This run uses the ASAP7 PDK with modified .lib files. The gates' delay, capacitance and power values were changed, so the results differ from those of the original ASAP7. The other PDK files (.lef, .gds, wire RC) are unchanged.

$ cat config.mk
export PLATFORM = asap7
export DESIGN_NAME = board_renderer
export DESIGN_NICKNAME = d
export VERILOG_FILES = /design/src/rtl/board_render_pkg.sv /design/src/rtl/row_fetch_buf.sv /design/src/rtl/board_renderer.sv
export SDC_FILE = /design/constraint.sdc
export NUM_CORES = 1
export LEC_CHECK = 0
export BUFFER_PORTS_ARGS = -buffer_cell BUFx2_ASAP7_75t_R
export CORE_ASPECT_RATIO = 0.8
export CORE_MARGIN = 2
export CORE_UTILIZATION = 40
export CORNER = WC
export CTS_CLUSTER_DIAMETER = 30
export DETAILED_ROUTE_END_ITERATION = 10
export PLACE_DENSITY = 0.63
export SLEW_MARGIN = 20
export SYNTH_ARGS = -nofsm -noshare
export SYNTH_HDL_FRONTEND = slang
export SYNTH_SLANG_ARGS = --single-unit
export WC_NLDM_LIB_FILES = /design/modified/asap7sc7p5t_AO_RVT_SS_nldm_211120.lib /design/modified/asap7sc7p5t_INVBUF_RVT_SS_nldm_220122.lib /design/modified/asap7sc7p5t_OA_RVT_SS_nldm_211120.lib /design/modified/asap7sc7p5t_SIMPLE_RVT_SS_nldm_211120.lib /design/modified/asap7sc7p5t_SEQ_RVT_SS_nldm_220123.lib
$ cat constraint.sdc
# times in ps, capacitances in fF
create_clock -name Clk -period 1720 [get_ports Clk]
set_input_delay 344 -clock Clk [delete_from_list [all_inputs] [get_ports Clk]]
set_output_delay 344 -clock Clk [all_outputs]
set_load 2 [all_outputs]
$ cat src/rtl/board_render_pkg.sv
// rtl/board_render_pkg.sv - shared cell type, glyph codes and saturating subtract for board_renderer
package board_render_pkg;
    typedef struct packed {
        logic [3:0] pad;
        logic [3:0] r;
        logic [3:0] g;
        logic [3:0] b;
    } cell_t;

    typedef enum logic [1:0] {
        RG_BG    = 2'd0,
        RG_BOARD = 2'd1,
        RG_FONT  = 2'd2
    } region_e;

    localparam logic [6:0] CH_ZERO  = 7'h30;
    localparam logic [6:0] CH_COLON = 7'h3A;
    localparam logic [6:0] CH_PLUS  = 7'h2B;

    function automatic logic [7:0] sat_sub8(input logic [7:0] a, input logic [15:0] b);
        return ({8'd0, a} > b) ? 8'({8'd0, a} - b) : 8'd0;
    endfunction
endpackage

$ cat src/rtl/row_fetch_buf.sv
// rtl/row_fetch_buf.sv - hblank row fetch FSM feeding a shadow/active double row buffer
module row_fetch_buf #(
    parameter int BOARD_COLS = 10,
    parameter int BOARD_ROWS = 20,
    parameter int SQ         = 21
) (
    input  logic                     i_clk,
    input  logic                     i_reset,
    input  logic                     i_hs,
    input  logic [9:0]               i_draw_y,
    input  logic                     i_row_ack,
    input  logic [BOARD_COLS*16-1:0] i_row_data,
    output logic                     o_row_req,
    output logic [4:0]               o_row_idx,
    output logic [BOARD_COLS*16-1:0] o_active,
    output logic                     o_row_miss
);
    localparam logic [1:0]  ST_IDLE = 2'd0;
    localparam logic [1:0]  ST_REQ  = 2'd1;
    localparam logic [1:0]  ST_SWAP = 2'd2;
    localparam logic [10:0] L_SQ    = 11'(SQ);
    localparam logic [10:0] L_ROWS  = 11'(BOARD_ROWS);

    logic [1:0]                r_state;
    logic                      r_req;
    logic [4:0]                r_idx;
    logic [BOARD_COLS*16-1:0]  r_shadow;
    logic [BOARD_COLS*16-1:0]  r_active;
    logic                      r_shadow_valid;
    logic                      r_miss;

    logic [10:0] w_y1;
    logic [10:0] w_next;
    logic        w_boundary;
    logic [4:0]  w_next_row;
    logic        w_take;

    assign w_y1       = {1'b0, i_draw_y} + 11'd1;
    assign w_next     = w_y1 / L_SQ;
    assign w_boundary = (w_y1 % L_SQ) == 11'd0;
    assign w_next_row = (i_draw_y >= 10'd479 || w_next >= L_ROWS) ? 5'd0 : w_next[4:0];
    assign w_take     = r_req & i_row_ack;

    always_ff @(posedge i_clk or posedge i_reset) begin
        if (i_reset) begin
            r_state        <= ST_IDLE;
            r_req          <= 1'b0;
            r_idx          <= 5'd0;
            r_shadow       <= '0;
            r_active       <= '0;
            r_shadow_valid <= 1'b0;
            r_miss         <= 1'b0;
        end else begin
            // A request stays open across states; late data only ever lands in the shadow.
            if (w_take) begin
                r_shadow       <= i_row_data;
                r_shadow_valid <= 1'b1;
                r_req          <= 1'b0;
            end
            case (r_state)
                ST_IDLE: begin
                    if (i_hs && w_boundary) begin
                        r_req   <= 1'b1;
                        r_idx   <= w_next_row;
                        r_state <= ST_REQ;
                    end
                end
                ST_REQ: begin
                    if (w_take || !i_hs)
                        r_state <= ST_SWAP;
                end
                ST_SWAP: begin
                    if (!i_hs) begin
                        if (r_shadow_valid) begin
                            r_active       <= r_shadow;
                            r_shadow_valid <= 1'b0;
                        end else begin
                            r_miss <= 1'b1;
                        end
                        r_state <= ST_IDLE;
                    end
                end
                default: r_state <= ST_IDLE;
            endcase
        end
    end

    assign o_row_req  = r_req;
    assign o_row_idx  = r_idx;
    assign o_active   = r_active;
    assign o_row_miss = r_miss;
endmodule

$ cat src/rtl/board_renderer.sv
// rtl/board_renderer.sv - two-stage pixel colour pipeline: board tiles, score/timer text, clear popup
module board_renderer #(
    parameter int BOARD_COLS   = 10,
    parameter int BOARD_ROWS   = 20,
    parameter int SQ           = 21,
    parameter int LEFT_EDGE    = 213,
    parameter int NUM_DIGITS   = 4,
    parameter int POPUP_FRAMES = 60,
    parameter int SHADE_STEP   = 2
) (
    input  logic                     Clk,
    input  logic                     reset,
    input  logic                     frame_clk,
    input  logic                     hs,
    input  logic [9:0]               DrawX,
    input  logic [9:0]               DrawY,
    output logic                     row_req,
    output logic [4:0]               row_idx,
    input  logic                     row_ack,
    input  logic [BOARD_COLS*16-1:0] row_data,
    input  logic [NUM_DIGITS*4-1:0]  score_digits,
    input  logic [11:0]              timer_digits,
    input  logic                     popup_trig,
    input  logic [7:0]               popup_val,
    input  logic [4:0]               popup_row,
    output logic [10:0]              font_addr,
    input  logic [7:0]               font_data,
    output logic [7:0]               Red,
    output logic [7:0]               Green,
    output logic [7:0]               Blue,
    output logic                     row_miss
);
    import board_render_pkg::*;

    localparam int RE   = LEFT_EDGE + BOARD_COLS*SQ;
    localparam int COLW = (BOARD_COLS > 1) ? $clog2(BOARD_COLS) : 1;
    localparam int PCW  = $clog2(POPUP_FRAMES + 1);
    localparam logic [10:0]    L_SQ        = 11'(SQ);
    localparam logic [10:0]    L_LE        = 11'(LEFT_EDGE);
    localparam logic [10:0]    L_RE        = 11'(RE);
    localparam logic [10:0]    L_BOARD_H   = 11'(BOARD_ROWS*SQ);
    localparam logic [10:0]    L_SCORE_END = 11'(RE + 8*NUM_DIGITS);
    localparam logic [10:0]    L_TIMER_X0  = 11'(LEFT_EDGE - 32);
    localparam logic [10:0]    L_POP_END   = 11'(RE + 24);
    localparam logic [PCW-1:0] POP_LAST    = PCW'(POPUP_FRAMES - 1);

    logic [BOARD_COLS*16-1:0] w_active;

    row_fetch_buf #(.BOARD_COLS(BOARD_COLS), .BOARD_ROWS(BOARD_ROWS), .SQ(SQ)) u_fetch (
        .i_clk      (Clk),
        .i_reset    (reset),
        .i_hs       (hs),
        .i_draw_y   (DrawY),
        .i_row_ack  (row_ack),
        .i_row_data (row_data),
        .o_row_req  (row_req),
        .o_row_idx  (row_idx),
        .o_active   (w_active),
        .o_row_miss (row_miss)
    );

    logic           r_pop_active;
    logic [7:0]     r_pop_val;
    logic [4:0]     r_pop_row;
    logic [PCW-1:0] r_pop_cnt;
    logic           r_frame_d;

    always_ff @(posedge Clk or posedge reset) begin
        if (reset) begin
            r_pop_active <= 1'b0;
            r_pop_val    <= 8'd0;
            r_pop_row    <= 5'd0;
            r_pop_cnt    <= '0;
            r_frame_d    <= 1'b0;
        end else begin
            r_frame_d <= frame_clk;
            if (popup_trig) begin
                r_pop_active <= 1'b1;
                r_pop_val    <= popup_val;
                r_pop_row    <= popup_row;
                r_pop_cnt    <= '0;
            end else if (r_pop_active && frame_clk && !r_frame_d) begin
                if (r_pop_cnt == POP_LAST) begin
                    r_pop_active <= 1'b0;
                    r_pop_cnt    <= '0;
                end else begin
                    r_pop_cnt <= r_pop_cnt + 1'b1;
                end
            end
        end
    end

    logic [10:0]     w_x, w_y, w_bx, w_xoff, w_yoff, w_ytop, w_sx, w_pop_y0;
    logic [4:0]      w_tx;
    logic [3:0]      w_py;
    logic [COLW-1:0] w_col;
    logic            w_in_board, w_in_score, w_in_timer, w_in_pop, w_border, w_bg_black;

    assign w_x        = {1'b0, DrawX};
    assign w_y        = {1'b0, DrawY};
    assign w_bx       = w_x - L_LE;
    assign w_col      = COLW'(w_bx / L_SQ);
    assign w_xoff     = w_bx % L_SQ;
    assign w_yoff     = w_y % L_SQ;
    assign w_ytop     = w_y - w_yoff;
    assign w_sx       = w_x - L_RE;
    assign w_tx       = 5'(w_x - L_TIMER_X0);
    assign w_pop_y0   = {6'd0, r_pop_row} * L_SQ;
    assign w_py       = 4'(w_y - w_pop_y0);
    assign w_in_board = (w_x >= L_LE) && (w_x < L_RE) && (w_y < L_BOARD_H);
    assign w_in_score = (w_x >= L_RE) && (w_x < L_SCORE_END) && (w_y < 11'd16);
    assign w_in_timer = (w_x >= L_TIMER_X0) && (w_x < L_LE) && (w_y < 11'd16);
    assign w_in_pop   = r_pop_active && (w_x >= L_RE) && (w_x < L_POP_END) &&
                        (w_y >= w_pop_y0) && (w_y < w_pop_y0 + 11'd16);
    assign w_border   = (w_xoff == 11'd0) || (w_xoff == L_SQ - 11'd1) ||
                        (w_yoff == 11'd0) || (w_yoff == L_SQ - 11'd1);
    assign w_bg_black = ((w_x % L_SQ) == 11'd0) || (w_yoff == 11'd0);

    logic [6:0] w_char;
    logic [3:0] w_line;
    logic [3:0] w_sdig;
    logic [2:0] w_bitsel;
    logic       w_font_hit;

    // Text fields share one ROM port, so the higher-priority field picks the character.
    always_comb begin
        w_sdig = 4'd0;
        for (int i = 0; i < NUM_DIGITS; i++)
            if (w_sx[10:3] == 8'(i)) w_sdig = score_digits[(NUM_DIGITS-1-i)*4 +: 4];
        w_char     = CH_ZERO;
        w_line     = w_y[3:0];
        w_bitsel   = w_sx[2:0];
        w_font_hit = 1'b1;
        if (w_in_score) begin
            w_char = CH_ZERO + {3'd0, w_sdig};
        end else if (w_in_timer) begin
            w_bitsel = w_tx[2:0];
            case (w_tx[4:3])
                2'd0:    w_char = CH_ZERO + {3'd0, timer_digits[11:8]};
                2'd1:    w_char = CH_COLON;
                2'd2:    w_char = CH_ZERO + {3'd0, timer_digits[7:4]};
                default: w_char = CH_ZERO + {3'd0, timer_digits[3:0]};
            endcase
        end else if (w_in_pop) begin
            w_line = w_py;
            case (w_sx[4:3])
                2'd0:    w_char = CH_PLUS;
                2'd1:    w_char = CH_ZERO + {3'd0, r_pop_val[7:4]};
                default: w_char = CH_ZERO + {3'd0, r_pop_val[3:0]};
            endcase
        end else begin
            w_font_hit = 1'b0;
        end
    end

    assign font_addr = {w_char, w_line};

    region_e         r_s1_region;
    logic [COLW-1:0] r_s1_col;
    logic            r_s1_border;
    logic            r_s1_bg_black;
    logic [10:0]     r_s1_ytop;
    logic [2:0]      r_s1_bit;

    always_ff @(posedge Clk or posedge reset) begin
        if (reset) begin
            r_s1_region   <= RG_BG;
            r_s1_col      <= '0;
            r_s1_border   <= 1'b0;
            r_s1_bg_black <= 1'b0;
            r_s1_ytop     <= 11'd0;
            r_s1_bit      <= 3'd0;
        end else begin
            r_s1_region   <= w_in_board ? RG_BOARD : (w_font_hit ? RG_FONT : RG_BG);
            r_s1_col      <= w_col;
            r_s1_border   <= w_border;
            r_s1_bg_black <= w_bg_black;
            r_s1_ytop     <= w_ytop;
            r_s1_bit      <= w_bitsel;
        end
    end

    cell_t       w_cell;
    logic        w_empty;
    logic        w_font_pix;
    logic [15:0] w_shade;
    logic        w_unused_pad;

    always_comb begin
        w_cell = '0;
        for (int i = 0; i < BOARD_COLS; i++)
            if (r_s1_col == COLW'(i)) w_cell = w_active[i*16 +: 16];
    end

    assign w_empty      = (w_cell.r == 4'd0) && (w_cell.g == 4'd0);
    assign w_font_pix   = font_data[3'd7 - r_s1_bit];
    assign w_shade      = 16'(SHADE_STEP) * {5'd0, r_s1_ytop};
    assign w_unused_pad = ^w_cell.pad;

    always_ff @(posedge Clk or posedge reset) begin
        if (reset) begin
            Red   <= 8'd0;
            Green <= 8'd0;
            Blue  <= 8'd0;
        end else begin
            case (r_s1_region)
                RG_BOARD: begin
                    if (r_s1_border && !w_empty) begin
                        {Red, Green, Blue} <= 24'd0;
                    end else begin
                        Red   <= sat_sub8({w_cell.r, 4'd0}, w_shade);
                        Green <= sat_sub8({w_cell.g, 4'd0}, w_shade);
                        Blue  <= sat_sub8({w_cell.b, 4'd0}, w_shade);
                    end
                end
                RG_FONT: {Red, Green, Blue} <= {24{w_font_pix}};
                default: {Red, Green, Blue} <= r_s1_bg_black ? 24'd0 : 24'h060606;
            endcase
        end
    end
endmodule

$ cat asap7_excerpts/config.mk
# From asap7/config.mk (excerpt)
# The design's config.mk overrides what is set with ?=.
export DONT_USE_CELLS          = *x1p*_ASAP7* *xp*_ASAP7*
export DONT_USE_CELLS          += SDF* ICG*
export IO_PLACER_H             ?= M4
export IO_PLACER_V             ?= M5
export MIN_ROUTING_LAYER       ?= M2
export MIN_CLK_ROUTING_LAYER   ?= M4
export MAX_ROUTING_LAYER       ?= M7
$ cat asap7_excerpts/tech.lef
# From asap7/lef/asap7_tech_1x_201209.lef (excerpt)
LAYER M2
  TYPE ROUTING ;
  DIRECTION HORIZONTAL ;
  WIDTH 0.018 ;
  PITCH 0.045 0.036 ;
END M2
LAYER M3
  TYPE ROUTING ;
  DIRECTION VERTICAL ;
  PITCH 0.036 ;
  WIDTH 0.018 ;
END M3
LAYER M4
  TYPE ROUTING ;
  DIRECTION HORIZONTAL ;
  PITCH 0.048 ;
  WIDTH 0.024 ;
END M4
LAYER M5
  TYPE ROUTING ;
  DIRECTION VERTICAL ;
  PITCH 0.048 ;
  WIDTH 0.024 ;
END M5
LAYER M6
  TYPE ROUTING ;
  DIRECTION HORIZONTAL ;
  PITCH 0.064 ;
  WIDTH 0.032 ;
END M6
LAYER M7
  TYPE ROUTING ;
  DIRECTION VERTICAL ;
  PITCH 0.064 ;
  WIDTH 0.032 ;
  TYPE ROUTING ;
  DIRECTION VERTICAL ;
END M7
# From asap7/lef/asap7sc7p5t_28_R_1x_220121a.lef (excerpt)
SITE asap7sc7p5t
  CLASS CORE ;
  SIZE 0.054 BY 0.270 ;
END asap7sc7p5t
$ cat asap7_excerpts/setRC.tcl
# From asap7/setRC.tcl (excerpt)
# kohm/um and fF/um, for estimates until the routed wires are extracted.
set_layer_rc -layer M2 -resistance 4.62311E-02 -capacitance 1.84542E-01
set_layer_rc -layer M3 -resistance 3.63251E-02 -capacitance 1.53955E-01
set_layer_rc -layer M4 -resistance 2.03083E-02 -capacitance 1.89434E-01
set_layer_rc -layer M5 -resistance 1.93005E-02 -capacitance 1.71593E-01
set_layer_rc -layer M6 -resistance 1.18619E-02 -capacitance 1.76146E-01
set_layer_rc -layer M7 -resistance 1.25311E-02 -capacitance 1.47030E-01
set_wire_rc -signal -resistance 3.23151E-02 -capacitance 1.73323E-01
set_wire_rc -clock -resistance 5.13971E-02 -capacitance 1.44549E-01
$ cat asap7_excerpts/modified/cells.lib
/* modified .lib: these are not the original PDK's values */
/* An excerpt, not the whole library; the values are the modified ones that the flow read. Cells:
   for some kinds of gate, the type with the most instances after synthesis of run 1. It also covers
   part of the worst setup path after layout of run 1. Some of that path's arcs have their delay
   table, with only the index points near the path's slews and loads. Where several tables fit an
   arc's edges, the slowest sets its delay; tables that set no delay on this path are left out. The
   other tables are samples, cut to their first index points. All files have the units and
   conditions of the first. Everything else is left out. */
/* /design/modified/asap7sc7p5t_AO_RVT_SS_nldm_211120.lib (modified) */
library (asap7sc7p5t_AO_RVT_SS_nldm_211120) {
  delay_model : table_lookup;
  capacitive_load_unit (1,ff);
  leakage_power_unit : "1pW";
  time_unit : "1ps";
  voltage_unit : "1V";
  nom_voltage : 0.63;
  lu_table_template (delay_template_7x7_x1) {
    variable_1 : input_net_transition;
    variable_2 : total_output_net_capacitance;
  }
  power_lut_template (power_template_7x7_x1) {
    variable_1 : input_transition_time;
    variable_2 : total_output_net_capacitance;
  }
  cell (AO222x2_ASAP7_75t_R) {
    area : 0.17496;
    pin (Y) {
      direction : output;
      function : "(A1 * A2) + (B1 * B2) + (C1 * C2)";
      timing () {
        related_pin : "B2";
        timing_sense : positive_unate;
        timing_type : combinational;
        when : "(A1 * !A2 * B1 * C1 * !C2)";
        cell_fall (delay_template_7x7_x1) {
          index_1 ("40, 80");
          index_2 ("1.44, 2.88, 5.76");
          values ( \
            "94.0733, 103.105, 117.095", \
            "106.211, 115.1, 129.313" \
          );
        }
      }
    }
    pin (A1) {
      direction : input;
      capacitance : 0.551402;
    }
    pin (A2) {
      direction : input;
      capacitance : 0.518886;
    }
    pin (B1) {
      direction : input;
      capacitance : 0.548053;
    }
    pin (B2) {
      direction : input;
      capacitance : 0.501664;
    }
    pin (C1) {
      direction : input;
      capacitance : 0.596717;
    }
    pin (C2) {
      direction : input;
      capacitance : 0.549445;
    }
  }
  cell (AOI21x1_ASAP7_75t_R) {
    area : 0.11664;
    leakage_power () {
      value : 922.473;
    }
    pin (Y) {
      direction : output;
      function : "(!A1 * !B) + (!A2 * !B)";
      internal_power () {
        related_pin : "B";
        when : "(!A1 * !A2)";
        rise_power (power_template_7x7_x1) {
          index_1 ("5, 10, 20");
          index_2 ("0.36, 0.72");
          values ( \
            "0.146476, 0.14827", \
            "0.143952, 0.144903", \
            "0.141038, 0.141975" \
          );
        }
      }
    }
    pin (A1) {
      direction : input;
      capacitance : 1.1221;
    }
    pin (A2) {
      direction : input;
      capacitance : 0.965034;
    }
    pin (B) {
      direction : input;
      capacitance : 1.16232;
    }
  }
}
/* /design/modified/asap7sc7p5t_INVBUF_RVT_SS_nldm_220122.lib (modified) */
library (asap7sc7p5t_INVBUF_RVT_SS_nldm_211120) {
  lu_table_template (delay_template_7x7_x1) {
    variable_1 : input_net_transition;
    variable_2 : total_output_net_capacitance;
  }
  cell (BUFx2_ASAP7_75t_R) {
    area : 0.0729;
    leakage_power () {
      value : 1471;
    }
    pin (Y) {
      direction : output;
      function : "A";
    }
    pin (A) {
      direction : input;
      capacitance : 0.602735;
    }
  }
  cell (BUFx3_ASAP7_75t_R) {
    area : 0.08748;
    pin (Y) {
      direction : output;
      function : "A";
      timing () {
        related_pin : "A";
        timing_sense : positive_unate;
        timing_type : combinational;
        cell_fall (delay_template_7x7_x1) {
          index_1 ("40, 80");
          index_2 ("1.44, 2.88");
          values ( \
            "54.4476, 59.3929", \
            "70.0218, 75.4413" \
          );
        }
      }
    }
    pin (A) {
      direction : input;
      capacitance : 0.699371;
    }
  }
  cell (INVx1_ASAP7_75t_R) {
    area : 0.04374;
    leakage_power () {
      value : 728.373;
    }
    pin (Y) {
      direction : output;
      function : "!A";
      timing () {
        related_pin : "A";
        timing_sense : negative_unate;
        timing_type : combinational;
        cell_fall (delay_template_7x7_x1) {
          index_1 ("40, 80, 160, 320");
          index_2 ("2.88, 5.76, 11.52");
          values ( \
            "30.328, 43.5789, 69.9469", \
            "41.8264, 58.2768, 84.8908", \
            "57.0878, 80.4386, 113.805", \
            "78.1786, 110.799, 158.036" \
          );
        }
      }
    }
    pin (A) {
      direction : input;
      capacitance : 0.503526;
    }
  }
}
/* /design/modified/asap7sc7p5t_OA_RVT_SS_nldm_211120.lib (modified) */
library (asap7sc7p5t_OA_RVT_SS_nldm_211120) {
  lu_table_template (delay_template_7x7_x1) {
    variable_1 : input_net_transition;
    variable_2 : total_output_net_capacitance;
  }
  power_lut_template (power_template_7x7_x1) {
    variable_1 : input_transition_time;
    variable_2 : total_output_net_capacitance;
  }
  cell (OA21x2_ASAP7_75t_R) {
    area : 0.10206;
    leakage_power () {
      value : 2345.94;
    }
    pin (Y) {
      direction : output;
      function : "(A1 * B) + (A2 * B)";
      timing () {
        related_pin : "A1";
        timing_sense : positive_unate;
        timing_type : combinational;
        cell_rise (delay_template_7x7_x1) {
          index_1 ("5, 10");
          index_2 ("1.44, 2.88");
          values ( \
            "28.6874, 34.1995", \
            "30.142, 35.6617" \
          );
        }
      }
      internal_power () {
        related_pin : "B";
        when : "(!A1 * A2)";
        rise_power (power_template_7x7_x1) {
          index_1 ("5, 10, 20");
          index_2 ("1.44, 2.88");
          values ( \
            "0.0784628, 0.0819096", \
            "0.077365, 0.0806903", \
            "0.0755108, 0.0785221" \
          );
        }
      }
    }
    pin (A1) {
      direction : input;
      capacitance : 0.661776;
    }
    pin (A2) {
      direction : input;
      capacitance : 0.700372;
    }
    pin (B) {
      direction : input;
      capacitance : 0.685774;
    }
  }
}
/* /design/modified/asap7sc7p5t_SIMPLE_RVT_SS_nldm_211120.lib (modified) */
library (asap7sc7p5t_SIMPLE_RVT_SS_nldm_211120) {
  lu_table_template (delay_template_7x7_x1) {
    variable_1 : input_net_transition;
    variable_2 : total_output_net_capacitance;
  }
  cell (AND2x2_ASAP7_75t_R) {
    area : 0.08748;
    leakage_power () {
      value : 2258.46;
    }
    pin (Y) {
      direction : output;
      function : "(A * B)";
      timing () {
        related_pin : "B";
        timing_sense : positive_unate;
        timing_type : combinational;
        cell_fall (delay_template_7x7_x1) {
          index_1 ("10, 20, 40");
          index_2 ("1.44, 2.88, 5.76");
          values ( \
            "34.3521, 39.7137, 48.7882", \
            "38.4278, 43.7867, 52.882", \
            "46.6372, 51.8979, 60.89" \
          );
        }
      }
    }
    pin (A) {
      direction : input;
      capacitance : 0.380372;
    }
    pin (B) {
      direction : input;
      capacitance : 0.41683;
    }
  }
  cell (FAx1_ASAP7_75t_R) {
    area : 0.20412;
    pin (CON) {
      direction : output;
      function : "(!A * !B) + (!A * !CI) + (!B * !CI)";
    }
    pin (SN) {
      direction : output;
      function : "(A * B * !CI) + (A * !B * CI) + (!A * B * CI) + (!A * !B * !CI)";
      timing () {
        related_pin : "CON";
        timing_sense : negative_unate;
        timing_type : combinational_fall;
        when : "(A * B * !CI)";
        cell_fall (delay_template_7x7_x1) {
          index_1 ("80, 160");
          index_2 ("0.72, 1.44");
          values ( \
            "32.9968, 41.7298", \
            "43.6646, 55.9215" \
          );
        }
      }
    }
    pin (A) {
      direction : input;
      capacitance : 1.53009;
    }
    pin (B) {
      direction : input;
      capacitance : 1.67419;
    }
    pin (CI) {
      direction : input;
      capacitance : 1.27045;
    }
  }
  cell (MAJx2_ASAP7_75t_R) {
    area : 0.13122;
    leakage_power () {
      value : 1883.45;
    }
    pin (Y) {
      direction : output;
      function : "(A * B) + (A * C) + (B * C)";
    }
    pin (A) {
      direction : input;
      capacitance : 0.505851;
    }
    pin (B) {
      direction : input;
      capacitance : 0.952069;
    }
    pin (C) {
      direction : input;
      capacitance : 0.803185;
    }
  }
  cell (NAND2x1_ASAP7_75t_R) {
    area : 0.08748;
    leakage_power () {
      value : 1019.9;
    }
    pin (Y) {
      direction : output;
      function : "(!A) + (!B)";
      timing () {
        related_pin : "B";
        timing_sense : negative_unate;
        timing_type : combinational;
        cell_rise (delay_template_7x7_x1) {
          index_1 ("20, 40");
          index_2 ("2.88, 5.76, 11.52");
          values ( \
            "36.0096, 57.13, 98.8026", \
            "44.3214, 65.346, 106.907" \
          );
        }
      }
    }
    pin (A) {
      direction : input;
      capacitance : 1.07288;
    }
    pin (B) {
      direction : input;
      capacitance : 1.07236;
    }
  }
  cell (NOR2x1_ASAP7_75t_R) {
    area : 0.08748;
    leakage_power () {
      value : 1420.16;
    }
    pin (Y) {
      direction : output;
      function : "(!A * !B)";
      timing () {
        related_pin : "A";
        timing_sense : negative_unate;
        timing_type : combinational;
        cell_rise (delay_template_7x7_x1) {
          index_1 ("5, 10, 20");
          index_2 ("0.72, 1.44");
          values ( \
            "14.2236, 18.9667", \
            "15.8883, 20.6666", \
            "18.7702, 23.5842" \
          );
        }
      }
    }
    pin (A) {
      direction : input;
      capacitance : 0.893195;
    }
    pin (B) {
      direction : input;
      capacitance : 0.907871;
    }
  }
  cell (OR3x1_ASAP7_75t_R) {
    area : 0.08748;
    leakage_power () {
      value : 1189.72;
    }
    pin (Y) {
      direction : output;
      function : "(A) + (B) + (C)";
      timing () {
        related_pin : "B";
        timing_sense : positive_unate;
        timing_type : combinational;
        cell_fall (delay_template_7x7_x1) {
          index_1 ("10, 20");
          index_2 ("0.72, 1.44");
          values ( \
            "54.397, 61.29", \
            "57.0242, 63.9243" \
          );
        }
      }
    }
    pin (A) {
      direction : input;
      capacitance : 0.510736;
    }
    pin (B) {
      direction : input;
      capacitance : 0.47514;
    }
    pin (C) {
      direction : input;
      capacitance : 0.475624;
    }
  }
  cell (TIEHIx1_ASAP7_75t_R) {
    area : 0.04374;
    leakage_power () {
      value : 1.02695;
    }
    pin (H) {
      direction : output;
      function : "1";
    }
  }
  cell (XNOR2x2_ASAP7_75t_R) {
    area : 0.16038;
    leakage_power () {
      value : 2328.77;
    }
    pin (Y) {
      direction : output;
      function : "(A * B) + (!A * !B)";
      timing () {
        related_pin : "A";
        timing_sense : positive_unate;
        timing_type : combinational;
        when : "B";
        cell_rise (delay_template_7x7_x1) {
          index_1 ("5, 10, 20");
          index_2 ("1.44, 2.88");
          values ( \
            "31.9036, 37.7915", \
            "33.2277, 39.1176", \
            "35.8372, 41.7163" \
          );
        }
      }
    }
    pin (A) {
      direction : input;
      capacitance : 1.0285;
    }
    pin (B) {
      direction : input;
      capacitance : 0.979022;
    }
  }
}
/* /design/modified/asap7sc7p5t_SEQ_RVT_SS_nldm_220123.lib (modified) */
library (asap7sc7p5t_SEQ_RVT_SS_nldm_220123) {
  lu_table_template (delay_template_7x7) {
    variable_1 : input_net_transition;
    variable_2 : total_output_net_capacitance;
  }
  power_lut_template (passive_power_template_7x1) {
    variable_1 : input_transition_time;
  }
  cell (DFFASRHQNx1_ASAP7_75t_R) {
    area : 0.37908;
    leakage_power () {
      value : 3643.99;
    }
    pin (QN) {
      direction : output;
      function : "IQN";
      timing () {
        related_pin : "CLK";
        timing_sense : non_unate;
        timing_type : rising_edge;
        cell_fall (delay_template_7x7) {
          index_1 ("20, 40");
          index_2 ("2.88, 5.76, 11.52");
          values ( \
            "157.584, 187.168, 234.23", \
            "167.54, 197.104, 244.217" \
          );
        }
      }
    }
    pin (CLK) {
      direction : input;
      capacitance : 0.390584;
      internal_power () {
        when : "(!D * !RESETN * !SETN * !QN)";
        rise_power (passive_power_template_7x1) {
          index_1 ("5, 10, 20");
          values ( \
            "0.188919, 0.187519, 0.185303" \
          );
        }
      }
    }
    pin (D) {
      direction : input;
      capacitance : 0.47503;
    }
    pin (RESETN) {
      direction : input;
      capacitance : 0.633622;
    }
    pin (SETN) {
      direction : input;
      capacitance : 0.923769;
    }
    ff (IQN,IQNN) {
      clear : "!SETN";
      clocked_on : "CLK";
      next_state : "!D";
      preset : "!RESETN";
    }
  }
}
# results with the modified .lib
### Word-level counts from Yosys, hierarchy flattened

Cells that the tools add are included.

* register bits: 389
* bits of input ports: 235
* output and inout port bits: 42

* $add $sub $neg: 18
* $mul: 1
* div/mod/pow operators: 6
* order comparisons: 17
* eq/ne operators: 25
* muxes and demuxes: 59
* bitwise logic cells: 3
* reductions and logical operators: 42

Operators by type and width (number)
* 12-bit 2-to-1 mux: 10
* 8-bit 2-to-1 mux: 6
* 8-bit case mux with 2 select lines: 3
* 11-bit zero test: 4
* 6-bit by 4-bit adder with 7-bit output, first input constant: 6
* 10-bit by 9-bit < comparator with 1-bit output, second input constant: 4
* 8-bit by 12-bit greater-than comparator with 1-bit output: 3
* 4-bit 2-to-1 mux: 7
* 8-bit subtractor: 3
* 11-bit by 5-bit divider with 11-bit output, second input constant: 2
* 11-bit by 5-bit equality test with 1-bit output, second input constant: 2
* 10-bit by 5-bit remainder unit with 11-bit output, second input constant: 2
* 11-bit by 5-bit remainder unit with 11-bit output, second input constant: 2
* 7-bit 2-to-1 mux: 3
* 7-bit case mux with 3 select lines: 1
* 10-bit by 8-bit greater-or-equal comparator with 1-bit output, second input constant: 2
* 10-bit by 9-bit greater-or-equal comparator with 1-bit output, second input constant: 2
* 19-bit 2-to-1 mux: 1
* 6-bit 2-to-1 mux: 3
* 4-bit by 3-bit equality test with 1-bit output, second input constant: 4
* 8-bit by 2-bit equality test with 1-bit output, second input constant: 2
* 1-bit logical AND: 15
* 1-bit 2-to-1 mux: 14
* 7-bit case mux with 2 select lines: 1
* 40 further kinds: 69

### Depth between registers and ports, before layout

Gate-level depths: netlist of run 1.

* depth in word-level cells: 17
* mapped depth: 24
* gate-level depth less buffers: 19

### Modules after synthesis

A second synthesis of run 1 with hierarchy kept.

* cells, all modules: 2566
* area, all modules: 359.018 um^2

By module, submodules not included
* row_fetch_buf: times used 1, cells each 1447, area an instance 224.780 um^2
* board_renderer: times used 1, cells each 1119, area an instance 134.238 um^2

### Worst setup path after synthesis of run 1

No wires, ideal clock.

* path type: input to register
* start: in DrawY[8]
* end: reg u_fetch.r_idx[2] (netlist: u_fetch.o_row_idx[2])
* library setup time: 58.3 ps
* arrival: 1595.0 ps
* required time: 1661.7 ps
* path slack: 66.7 ps
* cell stages on the path: 22
* path buffers: 6
* cell sequence: BUFx3 -> BUFx4f -> NOR2x1 -> OR4x1 -> AOI22x1 -> BUFx3 -> OR3x1 -> AND5x1 -> OA31x2 -> AO21x1 -> AO211x2 -> OA211x2 -> BUFx3 -> OR3x1 -> AND2x2 -> AND4x1 -> AO21x1 -> INVx1 -> BUFx4f -> OR5x1 -> BUFx2 -> OAI22x1

* longest elaborated chain between the ends: 5
* elaborated cells between the ends (all ways): 10
* those cells by class: add/sub (1); div (2); order compare (2); mux (1); reduce/logical (4)

RTL lines
* start: declaration: line board_renderer.sv:16 `input logic [9:0] DrawY,`
* 10-bit by 1-bit adder with 11-bit output: line row_fetch_buf.sv:38 `assign w_y1 = {1'b0, i_draw_y} + 11'd1;`
* 11-bit by 5-bit divider with 11-bit output or 11-bit by 5-bit remainder unit with 11-bit output (tied branches): line row_fetch_buf.sv:39, row_fetch_buf.sv:40
* 11-bit by 5-bit greater-or-equal comparator with 1-bit output or 11-bit zero test (tied branches): line row_fetch_buf.sv:41, row_fetch_buf.sv:40
* 1-bit logical OR or 1-bit logical AND (tied branches): line row_fetch_buf.sv:41, row_fetch_buf.sv:62
* 5-bit 2-to-1 mux or 2-bit AND reduction (tied branches)
* end signal: assignment: line row_fetch_buf.sv:64 `r_idx <= w_next_row;`
* end: declaration: line row_fetch_buf.sv:26 `logic [4:0] r_idx;`

Parallel ways exist; a longest one is shown, timed or not.
A chain may end at the register's enable or synchronous reset.

### Worst setup path in the final report of run 1

* start: reg r_pop_row[3]
* end: out font_addr[7]

* longest elaborated chain between the ends: 7
* elaborated cells between the ends (all ways): 9
* those cells by class: add/sub (1); mul (1); order compare (2); mux (3); reduce/logical (2)

RTL lines
* start: declaration: line board_renderer.sv:64 `logic [4:0] r_pop_row;`
* start signal: assignment: line board_renderer.sv:80 `r_pop_row <= popup_row;`
* 5-bit by 5-bit multiplier with 10-bit output (*): line board_renderer.sv:108 `assign w_pop_y0 = {6'd0, r_pop_row} * L_SQ;`
* 10-bit by 5-bit adder with 11-bit output or 10-bit greater-or-equal comparator (tied branches): line board_renderer.sv:114 `(w_y >= w_pop_y0) && (w_y < w_pop_y0 + 11'd16);`
* 10-bit by 11-bit < comparator with 1-bit output or 1-bit logical AND (tied branches): line board_renderer.sv:114, board_renderer.sv:113
* 1-bit logical AND (*): line board_renderer.sv:114
* 7-bit 2-to-1 mux (*): line board_renderer.sv:144 `end else if (w_in_pop) begin`
* 7-bit 2-to-1 mux (*): line board_renderer.sv:136 `end else if (w_in_timer) begin`
* 7-bit 2-to-1 mux (*): line board_renderer.sv:134 `if (w_in_score) begin`
* end: declaration: line board_renderer.sv:26 `output logic [10:0] font_addr,`

Mark *: on every way between the ends. The rest lies on a longest branch, timed or not.

### Cells and area after synthesis of run 1, for the excerpt's cell types

Instances and area
* DFFASRHQNx1: number 314, area of all instances 119.031 um^2
* OA21x2: number 203, area of all instances 20.718 um^2
* AND2x2: number 201, area of all instances 17.583 um^2
* NAND2x1: number 199, area of all instances 17.409 um^2
* AOI21x1: number 153, area of all instances 17.846 um^2
* BUFx2: number 145, area of all instances 10.570 um^2
* INVx1: number 125, area of all instances 5.468 um^2
* OR3x1: number 86, area of all instances 7.523 um^2
* XNOR2x2: number 67, area of all instances 10.745 um^2
* NOR2x1: number 49, area of all instances 4.287 um^2
* MAJx2: number 31, area of all instances 4.068 um^2
* FAx1: number 12, area of all instances 2.449 um^2
* BUFx3: number 7, area of all instances 0.612 um^2
* AO222x2: number 6, area of all instances 1.050 um^2
* TIEHIx1: number 1, area of all instances 0.044 um^2
* types not in the excerpt (32): number 661, area of all instances 77.741 um^2
* total: number 2260, area of all instances 317.144 um^2

### Slew, load and delay along the final worst setup path of run 1

Extracted parasitics: loads include the wires, and delays are computed at the effective capacitance, not at the whole load.

* path type: register to output
* clock arrival at the launching flip-flop: 210.9 ps

Arc by arc
* DFFASRHQNx1: pins CLK to QN, transitions rise to fall, input wire delay 0.0 ps, slew at the input 35.0 ps, load capacitance 5.46 fF, cell delay 191.1 ps
* FAx1: pins B to CON, transitions fall to rise, input wire delay 0.9 ps, slew at the input 124.8 ps, load capacitance 1.49 fF, cell delay 76.7 ps
* FAx1: pins CON to SN, transitions rise to fall, input wire delay 0.0 ps, slew at the input 99.2 ps, load capacitance 0.86 fF, cell delay 37.4 ps
* BUFx3: pins A to Y, transitions fall to fall, input wire delay 0.1 ps, slew at the input 65.8 ps, load capacitance 2.66 fF, cell delay 68.8 ps
* BUFx2: pins A to Y, transitions fall to fall, input wire delay 0.3 ps, slew at the input 27.3 ps, load capacitance 3.07 fF, cell delay 59.6 ps
* INVx1: pins A to Y, transitions fall to rise, input wire delay 0.4 ps, slew at the input 34.2 ps, load capacitance 1.99 fF, cell delay 27.1 ps
* MAJx2: pins B to Y, transitions rise to rise, input wire delay 0.1 ps, slew at the input 35.2 ps, load capacitance 2.83 fF, cell delay 52.0 ps
* AO21x1: pins A2 to Y, transitions rise to rise, input wire delay 0.3 ps, slew at the input 33.8 ps, load capacitance 0.72 fF, cell delay 42.9 ps
* AO21x1: pins A2 to Y, transitions rise to rise, input wire delay 0.1 ps, slew at the input 24.5 ps, load capacitance 1.34 fF, cell delay 45.4 ps
* AOI21x1: pins B to Y, transitions rise to fall, input wire delay 0.1 ps, slew at the input 35.7 ps, load capacitance 1.07 fF, cell delay 26.0 ps
* MAJx2: pins B to Y, transitions fall to fall, input wire delay 0.1 ps, slew at the input 30.8 ps, load capacitance 1.23 fF, cell delay 51.4 ps
* OR3x1: pins B to Y, transitions fall to fall, input wire delay 0.1 ps, slew at the input 18.6 ps, load capacitance 1.11 fF, cell delay 60.4 ps
* AND4x1: pins D to Y, transitions fall to fall, input wire delay 0.1 ps, slew at the input 28.3 ps, load capacitance 0.66 fF, cell delay 35.6 ps
* AO21x1: pins B to Y, transitions fall to fall, input wire delay 0.0 ps, slew at the input 14.2 ps, load capacitance 0.46 fF, cell delay 41.4 ps
* AND2x2: pins B to Y, transitions fall to fall, input wire delay 0.0 ps, slew at the input 16.8 ps, load capacitance 2.46 fF, cell delay 40.9 ps
* NAND2x1: pins B to Y, transitions fall to rise, input wire delay 0.1 ps, slew at the input 23.5 ps, load capacitance 4.47 fF, cell delay 48.7 ps
* INVx1: pins A to Y, transitions rise to fall, input wire delay 0.3 ps, slew at the input 92.4 ps, load capacitance 2.94 fF, cell delay 44.4 ps
* AO222x2: pins B2 to Y, transitions fall to fall, input wire delay 0.4 ps, slew at the input 49.0 ps, load capacitance 0.69 fF, cell delay 92.1 ps
* BUFx2: pins A to Y, transitions fall to fall, input wire delay 0.1 ps, slew at the input 27.9 ps, load capacitance 2.34 fF, cell delay 56.7 ps

* arrival: 1313.4 ps
* required time: 1376.0 ps
* path slack: 62.6 ps

# results with the modified .lib
==> results.py, run 1 <==
metrics = {
    "power": {
        "p_int_uw": 475.6,
        "power.switching_uw": 378.4,
        "power_frac_clock_pct": 12.4,
        "powerDensity_mw_per_mm2": 2363,
        "p_comb_share_pct": 50.5,
        "p_total_uw": 857.1,
        "vdd_drop_max_mv": 1.195,
        "p_leak_uw": 3.086,
        "pwr-share-seq_pct": 37.1,
        "p_sw_share_pct": 44.15,
    },
    "placement": {
        "gp_congestion": 0.5715,
        "port_buffers": 234,
        "place_inst": 2989,
        "hpwl_um": 6098,
    },
    "cts": {
        "numCtsBuffers": 18,
        "clock_tree.root_cell": "BUFx8",
        "clock_latency_ps": 216,
        "cts.path.max_buffers": 3,
        "cts_tree": "done",
        "ctsHtreeMaxLevel": 1,
        "path_clk_slew_ps": 40,
        "clock-sinks": 314,
    },
    "synthesis": {
        "yosysSeqAreaShare_pct": 37.53,
        "synth_comb_area_leader": "compound AO/OA/AOI/OAI gates",
        "synth_area_leaders": "DFFASRHQNx1, OA21x2, AOI21x1",
        "yosysTopAreaCell": "DFFASRHQNx1",
        "async_reset_ff_share_pct": 100.0,
        "yosys.area_share.simple_pct": 22.76,
        "synth_compound_area_share_pct": 28.25,
        "yosys.area_share.adder_pct": 2.055,
        "syn_area_per_cell_um2": 0.1403,
        "synth_top_area_share_pct": 37.53,
        "ys_warn_count": 1,
        "netlist_area_um2": 317.1,
        "syn_inst": 2260,
        "synth.distinct_cells": 47,
        "ys_ff_latch": 314,
        "synth_xor_xnor_area_share_pct": 3.797,
        "dominantRegCellSynth": "DFFASRHQNx1",
    },
    "routing": {
        "vias": 24058,
        "finalWirelength_um": 7890,
        "vias_per_cell": 7.919,
        "dr.pass1.iters": 4,
        "drcViolationCount": 0,
        "drtAntennaViolNets": 0,
        "drt_iter0_markers": 664,
        "wl_per_cell_um": 2.597,
    },
    "floorplan": {
        "rows": 92,
        "die_w_um": 35.48,
        "die_area_mm2": 0.001036,
        "die_h_um": 29.19,
        "num_io_pins": 277,
        "core_um2": 780.7,
        "start_util_pct": 40.62,
    },
    "worst_setup_path": {
        "cp.depth": 17,
        "worstPathArrival_ps": 1313,
        "cp.buffers_inverters": 5,
        "worst_path_most_repeated_cell": "AO21x1",
        "rr_worst_depth": 15,
        "worst-setup-path-type": "flip-flop to output pin",
        "cp_top_family": "buffers and inverters",
        "cp.required_ps": 1376,
        "max_stage_delay_ps": 191,
        "crit_chain": "FAx1 > BUFx3 > BUFx2 > INVx1 > MAJx2 > AO21x1 > AO21x1 > AOI21x1 > MAJx2 > OR3x1 > AND4x1 > AO21x1 > AND2x2 > NAND2x1 > INVx1 > AO222x2 > BUFx2",
        "cp_max_fo": 6,
        "end_kind": "output pin",
        "cp_slowest_cell": "DFFASRHQNx1",
        "cp-start-kind": "flip-flop",
    },
    "grt": {
        "grtUsageTotal_pct": 8.741,
        "grt_overflow": 0,
        "grt_max_degree": 82,
        "grt_pass1_wl_um": 11950,
        "grt_pass1_vias": 21335,
    },
    "min_path": {
        "hp-class": "flip-flop to flip-flop",
        "worstHoldPathCells": 1,
    },
    "run": {
        "maxCapViolCount": 0,
    },
    "timing": {
        "hold_viol_final": 0,
        "finalMaxSlewViolations": 0,
        "hold-worst-slack_ps": 112.8,
        "period_share_pct": 96.36,
        "rsz0062_at_grt": "false",
        "clock.fmax_mhz": 603.3,
        "fin_crit_ps": 1657,
        "setup_tns_ps": 0,
        "finClkSkew_ps": 26.18,
        "slew_headroom_pct": 19.89,
        "finalSetupViolations": 0,
        "tightest_slew_ps": 256.4,
    },
    "final_layout": {
        "utilization_pct": 46.46,
        "layout-drive-gt1-share_pct": 38.08,
        "final_cells": 3038,
        "final_cell_mix": "TIEHIx1, BUFx2, DFFASRHQNx1",
        "diodes": 0,
        "area_delta_synth_final_pct": 14.37,
        "nets": 3042,
    },
    "status": {
        "status": "finished, final reports clean",
    },
}
[registers in the layout (all words and copies together) (netlist names), 2 cells and up]
register / cells
r_pop_row: 5
u_fetch.r_state: 2
u_fetch.o_row_idx: 5
Green: 7
u_fetch.o_active: 120
r_s1_ytop: 10
r_s1_region: 2
r_s1_col: 4
r_pop_val: 8
u_fetch.r_shadow: 120
Red: 7
Blue: 8
r_s1_bit: 3
r_pop_cnt: 6
[layer usage]
| layer | track usage [%] | routed length, um |
|---|---|---|
| M3 | 17.40 | 3833 |
| M5 | 2.394 | 363 |
| M2 | 20.96 | 2991 |
| M6 | 0 | 0 |
| M4 | 1.887 | 701 |
| M7 | 0 | 0 |
[cell type report]
class	count	area [um2]
clock buffers	18	5.336
clock inverters	14	2.216
fillers	3931	418.0
inverters	126	5.584
multi-input cells	1659	180.3
flip-flops and latches	314	119.0
well taps	231	6.736
tie cells	316	13.82
repair buffers	360	29.66
[worst paths after layout]
kind,from,end,slack (ps)
max in group asynchronous,reset,u_fetch.r_shadow[22],1026
min in group asynchronous,reset,u_fetch.o_active[134],130
worst max-delay path,r_pop_row[3],font_addr[7],63
worst min register to register,u_fetch.r_shadow[129],u_fetch.o_active[129],113
worst max register to register,r_s1_col[0],Blue[4],661
worst min-delay path,u_fetch.r_shadow[129],u_fetch.o_active[129],113
[power groups by stage]
stage	clock [uW]	sequential, uW	combinational [uW]
after floorplan	0	310	371
after global placement	0	321	420
after detailed placement	0	321	428
after CTS	108	317	430
after global routing	113	322	457
final	106	318	433
[cells in the mapped netlist, types with 36 or more instances]
| cell type | count |
|---|---|
| DFFASRHQNx1 | 314 |
| OA21x2 | 203 |
| AND2x2 | 201 |
| NAND2x1 | 199 |
| AOI21x1 | 153 |
| BUFx2 | 145 |
| AO21x1 | 127 |
| INVx1 | 125 |
| OR3x1 | 86 |
| AND3x1 | 79 |
| XNOR2x2 | 67 |
| OA211x2 | 54 |
| NOR2x1 | 49 |
| AND4x1 | 43 |
| OR2x2 | 40 |
| OAI21x1 | 38 |
| OR4x1 | 36 |
[worst reg2reg max path: cells and delay by family, from the launching register on]
kind	cells	stage delay (ps)
adder cells (fa/ha/maj)	2	77
AO/OA/AOI/OAI	5	230
flip-flops	1	178
AND/OR/NAND/NOR	5	337
buffers and inverters	3	188
[logic make-up after synthesis]
group,after synthesis
and+or+nand+nor,784
AOI/OAI and AO/OA,757
adders and majority gates,43
buffers and inverters,285
other,2
xor gates and xnor gates,75
DFF,314
[per-stage QoR]
stage	setup slack (ps)	instance area, um2
global route	4.318	362.7
floorplan	28.23	330.9
global placement	-0.2951	351.2
finish	62.55	362.7
CTS	12.28	360.2
detailed placement	-17.77	352.4
[timing repair]
action                     in CTS  in global routing
gates resized for setup         0                  1
setup endpoints to repair       6                  2
setup buffers                   3                  6
pin swaps                       1                  1
hold buffers                    0                  0
(Power assumes the default switching activity.)
==> run 2: changes to the inputs <==
Settings changed: CORE_UTILIZATION 40 to 53, PLACE_DENSITY 0.63 to 0.79.
# results with the modified .lib
==> results.py, run 2 (synthesis gave the netlist of run 1 again) <==
metrics = {
    "timing": {
        "hold-worst-slack_ps": 116.0,
        "period_share_pct": 96.52,
        "rsz0062_at_grt": "false",
        "finalMaxSlewViolations": 0,
        "finClkSkew_ps": 22.28,
        "fin_crit_ps": 1660,
        "tightest_slew_ps": 278.0,
        "slew_headroom_pct": 13.13,
        "finalSetupViolations": 0,
        "clock.fmax_mhz": 602.4,
        "hold_viol_final": 0,
    },
    "floorplan": {
        "num_io_pins": 277,
        "die_w_um": 31.35,
        "die_area_um2": 811.3,
        "start_util_pct": 53.84,
        "core_um2": 589.0,
        "rows": 80,
        "die_h_um": 25.88,
    },
    "worst_setup_path": {
        "rr_worst_depth": 14,
        "cp-start-kind": "flip-flop",
        "worstPathArrival_ps": 1316,
        "worst-setup-path-type": "flip-flop to output pin",
        "end_kind": "output pin",
        "cp.required_ps": 1376,
        "cp_max_fo": 7,
    },
    "cts": {
        "path_clk_slew_ps": 38,
        "numCtsBuffers": 17,
        "cts_hold_buf": 0,
        "cts.path.max_buffers": 3,
        "ctsHtreeMaxLevel": 1,
        "cts_resized": 0,
        "clock-sinks": 314,
        "cts_tree": "done",
        "clock_tree.root_cell": "BUFx8",
        "clock_latency_ps": 208,
    },
    "final_layout": {
        "utilization_pct": 61.28,
        "final_cell_mix": "TIEHIx1, DFFASRHQNx1, BUFx2",
        "layout-drive-gt1-share_pct": 37.84,
        "nets": 3032,
        "area_delta_synth_final_pct": 13.81,
        "diodes": 0,
        "final_common_cell": "TIEHIx1",
        "stdcell_area_um2": 361.0,
        "final_cells": 2997,
    },
    "min_path": {
        "hp-class": "flip-flop to flip-flop",
        "worstHoldPathCells": 1,
    },
    "power": {
        "p_leak_uw": 3.055,
        "powerDensity_mw_per_mm2": 2355,
        "vdd_drop_max_mv": 1.893,
    },
    "routing": {
        "finalWirelength_um": 7488,
        "wl_m2_um": 2521,
        "vias": 24044,
        "drcViolationCount": 0,
        "vias_per_cell": 8.023,
        "drtAntennaViolNets": 0,
        "wl_per_cell_um": 2.498,
        "route.m3.wl_um": 3688,
        "wl_m4_um": 919,
        "drt_iter0_markers": 648,
        "dr.pass1.iters": 5,
    },
    "grt": {
        "grt_overflow": 0,
        "grt_pass1_vias": 21305,
        "grt_pass1_wl_um": 11480,
        "grtUsageTotal_pct": 10.65,
        "grt_max_degree": 110,
    },
    "placement": {
        "place_inst": 2950,
        "postPlaceCellArea_um2": 350.5,
        "port_buffers": 234,
        "hpwl_um": 5786,
        "gp_congestion": 0.6018,
    },
    "run": {
        "maxCapViolCount": 0,
    },
    "status": {
        "status": "finished, final reports clean",
    },
}
-- run 2: cell types whose count changed in the layout (fill, tap and decap cells not counted), moves of 2 or more --
| cell | before | now |
|---|---|---|
| BUFx2 | 315 | 310 |
| BUFx6f | 12 | 10 |
| INVx3 | 4 | 2 |
| BUFx5 | 6 | 2 |
| BUFx3 | 13 | 18 |
| BUFx10 | 4 | 6 |
| BUFx12f | 7 | 3 |
| INVx4 | 3 | 0 |
| BUFx4f | 1 | 3 |
| BUFx24 | 0 | 2 |
-- run 2: worst paths after layout --
kind                               startpoint                     to  slack, ps
max in group asynchronous               reset   u_fetch.o_active[68]       1112
min in group asynchronous               reset  u_fetch.r_shadow[145]        132
max                              r_pop_row[3]           font_addr[7]         60
max reg2reg                       r_s1_col[0]                Blue[4]        717
min                        u_fetch.o_row_miss     u_fetch.o_row_miss        116
min reg2reg                u_fetch.o_row_miss     u_fetch.o_row_miss        116
-- run 2: timing repair --
action                     CTS  global route
setup endpoints to repair    3             2
cloned                       0             0
setup buffers                1             7
pin swaps                    1             1
-- run 2: cell type report --
type	instances	area, um2
Sequential cell	314	119.0
Timing Repair Buffer	351	29.01
Multi-Input combinational cell	1659	180.3
Tap cell	201	5.861
Clock inverter	9	1.881
Clock buffer	21	5.424
Fill cell	2955	228.1
Inverter	126	5.584
Tie cell	316	13.82
-- run 2: routing by layer --
layer	share of wire [%]	track usage, %
M7	0	0
M6	0	0
M5	4.8	2.856
M4	12	2.321
M3	49	21.44
M2	34	25.48
-- run 2: per-stage QoR --
stage | setup WS, ps | total power, uW | setup TNS, ps
after floorplan | 28.23 | 681.0 | 0
after global routing | 9.314 | 881.0 | 0
after CTS | 1.634 | 845.4 | 0
after global placement | 8.433 | 732.7 | 0
after detailed placement | -23.97 | 743.0 | -89.90
final | 59.87 | 850.0 | 0
-- run 2: critical path: stages (launching register included) --
cell         delay, ps
DFFASRHQNx1        207
FAx1               121
BUFx3               65
BUFx2               58
INVx1               27
MAJx2               54
AO21x1              44
AO21x1              45
AOI21x1             28
MAJx2               52
OR3x1               64
AND4x1              38
AO21x1              43
AND2x2              41
NAND2x1             38
INVx1               37
AO222x2             90
BUFx2               57
-- run 2: report_power, final --
group / switching [uW] / internal, uW
registers: 67.0 / 248
logic: 248 / 181
clock network: 58.5 / 44.3
total: 373 / 474
==> run 3: changes to the inputs <==
Settings changed: PLACE_DENSITY 0.79 to 0.76, SLEW_MARGIN 20 to 5.
Clock period 1720 ps to 1800 ps, I/O delays scaled along.
# results with the modified .lib
==> results.py, run 3 (synthesis gave the netlist of run 1 again) <==
metrics = {
    "status": {
        "status": "finished, final reports clean",
    },
    "grt": {
        "busiest_layer": "M2",
        "grtUsageTotal_pct": 10.52,
        "grtUsagem3_pct": 20.68,
        "grt_max_degree": 116,
        "grt_pass1_wl_um": 11370,
        "grt_use_m2_pct": 25.35,
        "grt_pass1_vias": 21173,
        "grtUsagem4_pct": 2.549,
        "grt_overflow": 0,
    },
    "timing": {
        "tightest_slew_ps": 291.1,
        "rsz0062_at_grt": "false",
        "worst_slack_ps": 68.86,
        "finalSetupViolations": 0,
        "setup_tns_ps": 0,
        "finClkSkew_ps": 22.41,
        "period_share_pct": 96.17,
        "slew_headroom_pct": 9.024,
        "hold-worst-slack_ps": 110.6,
        "finalMaxSlewViolations": 0,
        "hold_viol_final": 0,
        "fin_crit_ps": 1731,
        "clock.fmax_mhz": 577.7,
    },
    "floorplan": {
        "core_um2": 589.0,
        "die_area_um2": 811.3,
        "rows": 80,
        "die_h_um": 25.88,
        "start_util_pct": 53.84,
        "num_io_pins": 277,
        "die_w_um": 31.35,
    },
    "worst_setup_path": {
        "cp-startpoint": "r_pop_row[2]",
        "worst-setup-path-type": "flip-flop to output pin",
        "worst_path_most_repeated_cell": "AO21x1",
        "worstPathArrival_ps": 1371,
        "r2r-start": "r_s1_col[0]",
        "cp_slowest_cell": "DFFASRHQNx1",
        "cp-start-kind": "flip-flop",
        "cp.required_ps": 1440,
        "cp_max_fo": 11,
        "crit_chain": "OR2x2 > FAx1 > BUFx2 > INVx1 > MAJx2 > AO21x1 > AO21x1 > AOI21x1 > MAJx2 > OR3x1 > AND4x1 > AO21x1 > AND2x2 > NAND2x1 > INVx1 > AO222x2 > BUFx2",
        "end_kind": "output pin",
        "max_stage_delay_ps": 215,
    },
    "routing": {
        "dr.pass1.iters": 4,
        "vias_per_cell": 8.070,
        "finalWirelength_um": 7380,
        "drtAntennaViolNets": 0,
        "drcViolationCount": 0,
        "drt_iter0_markers": 796,
        "vias": 23758,
        "wl_per_cell_um": 2.507,
    },
    "final_layout": {
        "area_delta_synth_final_pct": 11.51,
        "stdcell_area_um2": 353.6,
        "layout-drive-gt1-share_pct": 36.75,
        "nets": 2980,
        "final_common_cell": "TIEHIx1",
        "n_fill_cell": 3124,
        "final_cell_mix": "TIEHIx1, DFFASRHQNx1, BUFx2",
        "diodes": 0,
    },
    "placement": {
        "port_buffers": 234,
        "place_ws_ps": -3.556,
        "gp_congestion": 0.5915,
        "hpwl_um": 5712,
        "postPlaceCellArea_um2": 347.3,
    },
    "power": {
        "power.switching_uw": 348.9,
        "p_comb_share_pct": 50.3,
        "vdd_drop_max_mv": 1.380,
        "p_leak_uw": 2.939,
        "p_int_uw": 447.0,
        "pwr-share-seq_pct": 38.0,
        "powerDensity_mw_per_mm2": 2259,
        "p_sw_share_pct": 43.68,
        "power_frac_clock_pct": 11.7,
    },
    "min_path": {
        "hp-class": "flip-flop to flip-flop",
        "min-delay-start": "u_fetch.r_shadow[69]",
    },
    "cts": {
        "numCtsBuffers": 16,
        "cts.path.max_buffers": 3,
        "ctsHtreeMaxLevel": 1,
        "clock-sinks": 314,
        "cts_resized": 0,
        "clock_tree.root_cell": "BUFx8",
        "cts_tree": "done",
        "clock_latency_ps": 202,
        "cts_hold_buf": 0,
        "path_clk_slew_ps": 39,
    },
    "run": {
        "maxCapViolCount": 0,
    },
}
run 3: cell types whose count changed in the layout (fill, tap and decap cells not counted), moves of 3 or more:
cell | previous run | this run
BUFx10 | 6 | 3
BUFx12f | 3 | 0
BUFx3 | 18 | 12
BUFx6f | 10 | 3
INVx3 | 2 | 5
INVx1 | 126 | 123
BUFx2 | 310 | 283
run 3: layout make-up:
type | count | area, um2 | area share, %
Multi-Input combinational cell | 1659 | 180.3 | 51.00
Sequential cell | 314 | 119.0 | 33.66
Timing Repair Buffer | 300 | 22.76 | 6.436
Tie cell | 316 | 13.82 | 3.908
Tap cell | 201 | 5.861 | 1.657
Inverter | 126 | 5.584 | 1.579
Clock buffer | 23 | 5.570 | 1.575
Clock inverter | 5 | 0.6707 | 0.1897
run 3: repair_timing:
action                     4_1_cts  5_1_grt
cloned                           0        0
setup endpoints to repair        1        2
setup buffers                    0        1
pin swaps                        1        1
run 3: critical path: cells and delay by family (launching register included):
family | cells | cell delay [ps]
compound gates | 5 | 246
flops | 1 | 215
simple gates | 5 | 268
fa+ha+maj | 3 | 218
buf+inv | 4 | 220
run 3: path summary, 6_finish.rpt:
| kind | to | slack, ps | cells past startpoint |
|---|---|---|---|
| setup / recovery | font_addr[7] | 69 | 17 |
| hold / removal | u_fetch.o_active[69] | 111 | 1 |
| max in group asynchronous | u_fetch.o_active[57] | 1101 | 4 |
| hold reg to reg | u_fetch.o_active[69] | 111 | 1 |
| setup reg to reg | Red[4] | 761 | 13 |
| min in group asynchronous | u_fetch.r_shadow[145] | 188 | 2 |
run 3: per-layer routing:
layer	share of wire [%]	wire, um	up-vias
M7	0	0	-
M4	12	921	259
M3	48	3538	1712
M6	0	0	0
M1	-	-	8613
M5	5.0	369	0
M2	35	2551	13174
run 3: power by group through the flow:
| stage | Clock (uW) | Sequential [uW] | Combinational, uW |
|---|---|---|---|
| after floorplan | 0 | 297 | 354 |
| after global placement | 0 | 307 | 391 |
| after detailed placement | 0 | 307 | 398 |
| after CTS | 94.9 | 304 | 400 |
| after global routing | 99.1 | 308 | 422 |
| final | 93.5 | 304 | 402 |
run 3: metrics by stage:
| step | total power [uW] | cells | utilization, % |
|---|---|---|---|
| final | 798.9 | 2944 | 60.04 |
| after global routing | 829.4 | 2944 | 60.04 |
| after CTS | 798.1 | 2943 | 60.02 |
| after detailed placement | 704.8 | 2915 | 58.97 |
| after global placement | 697.1 | 2915 | 58.97 |
| after floorplan | 650.9 | 2574 | - |
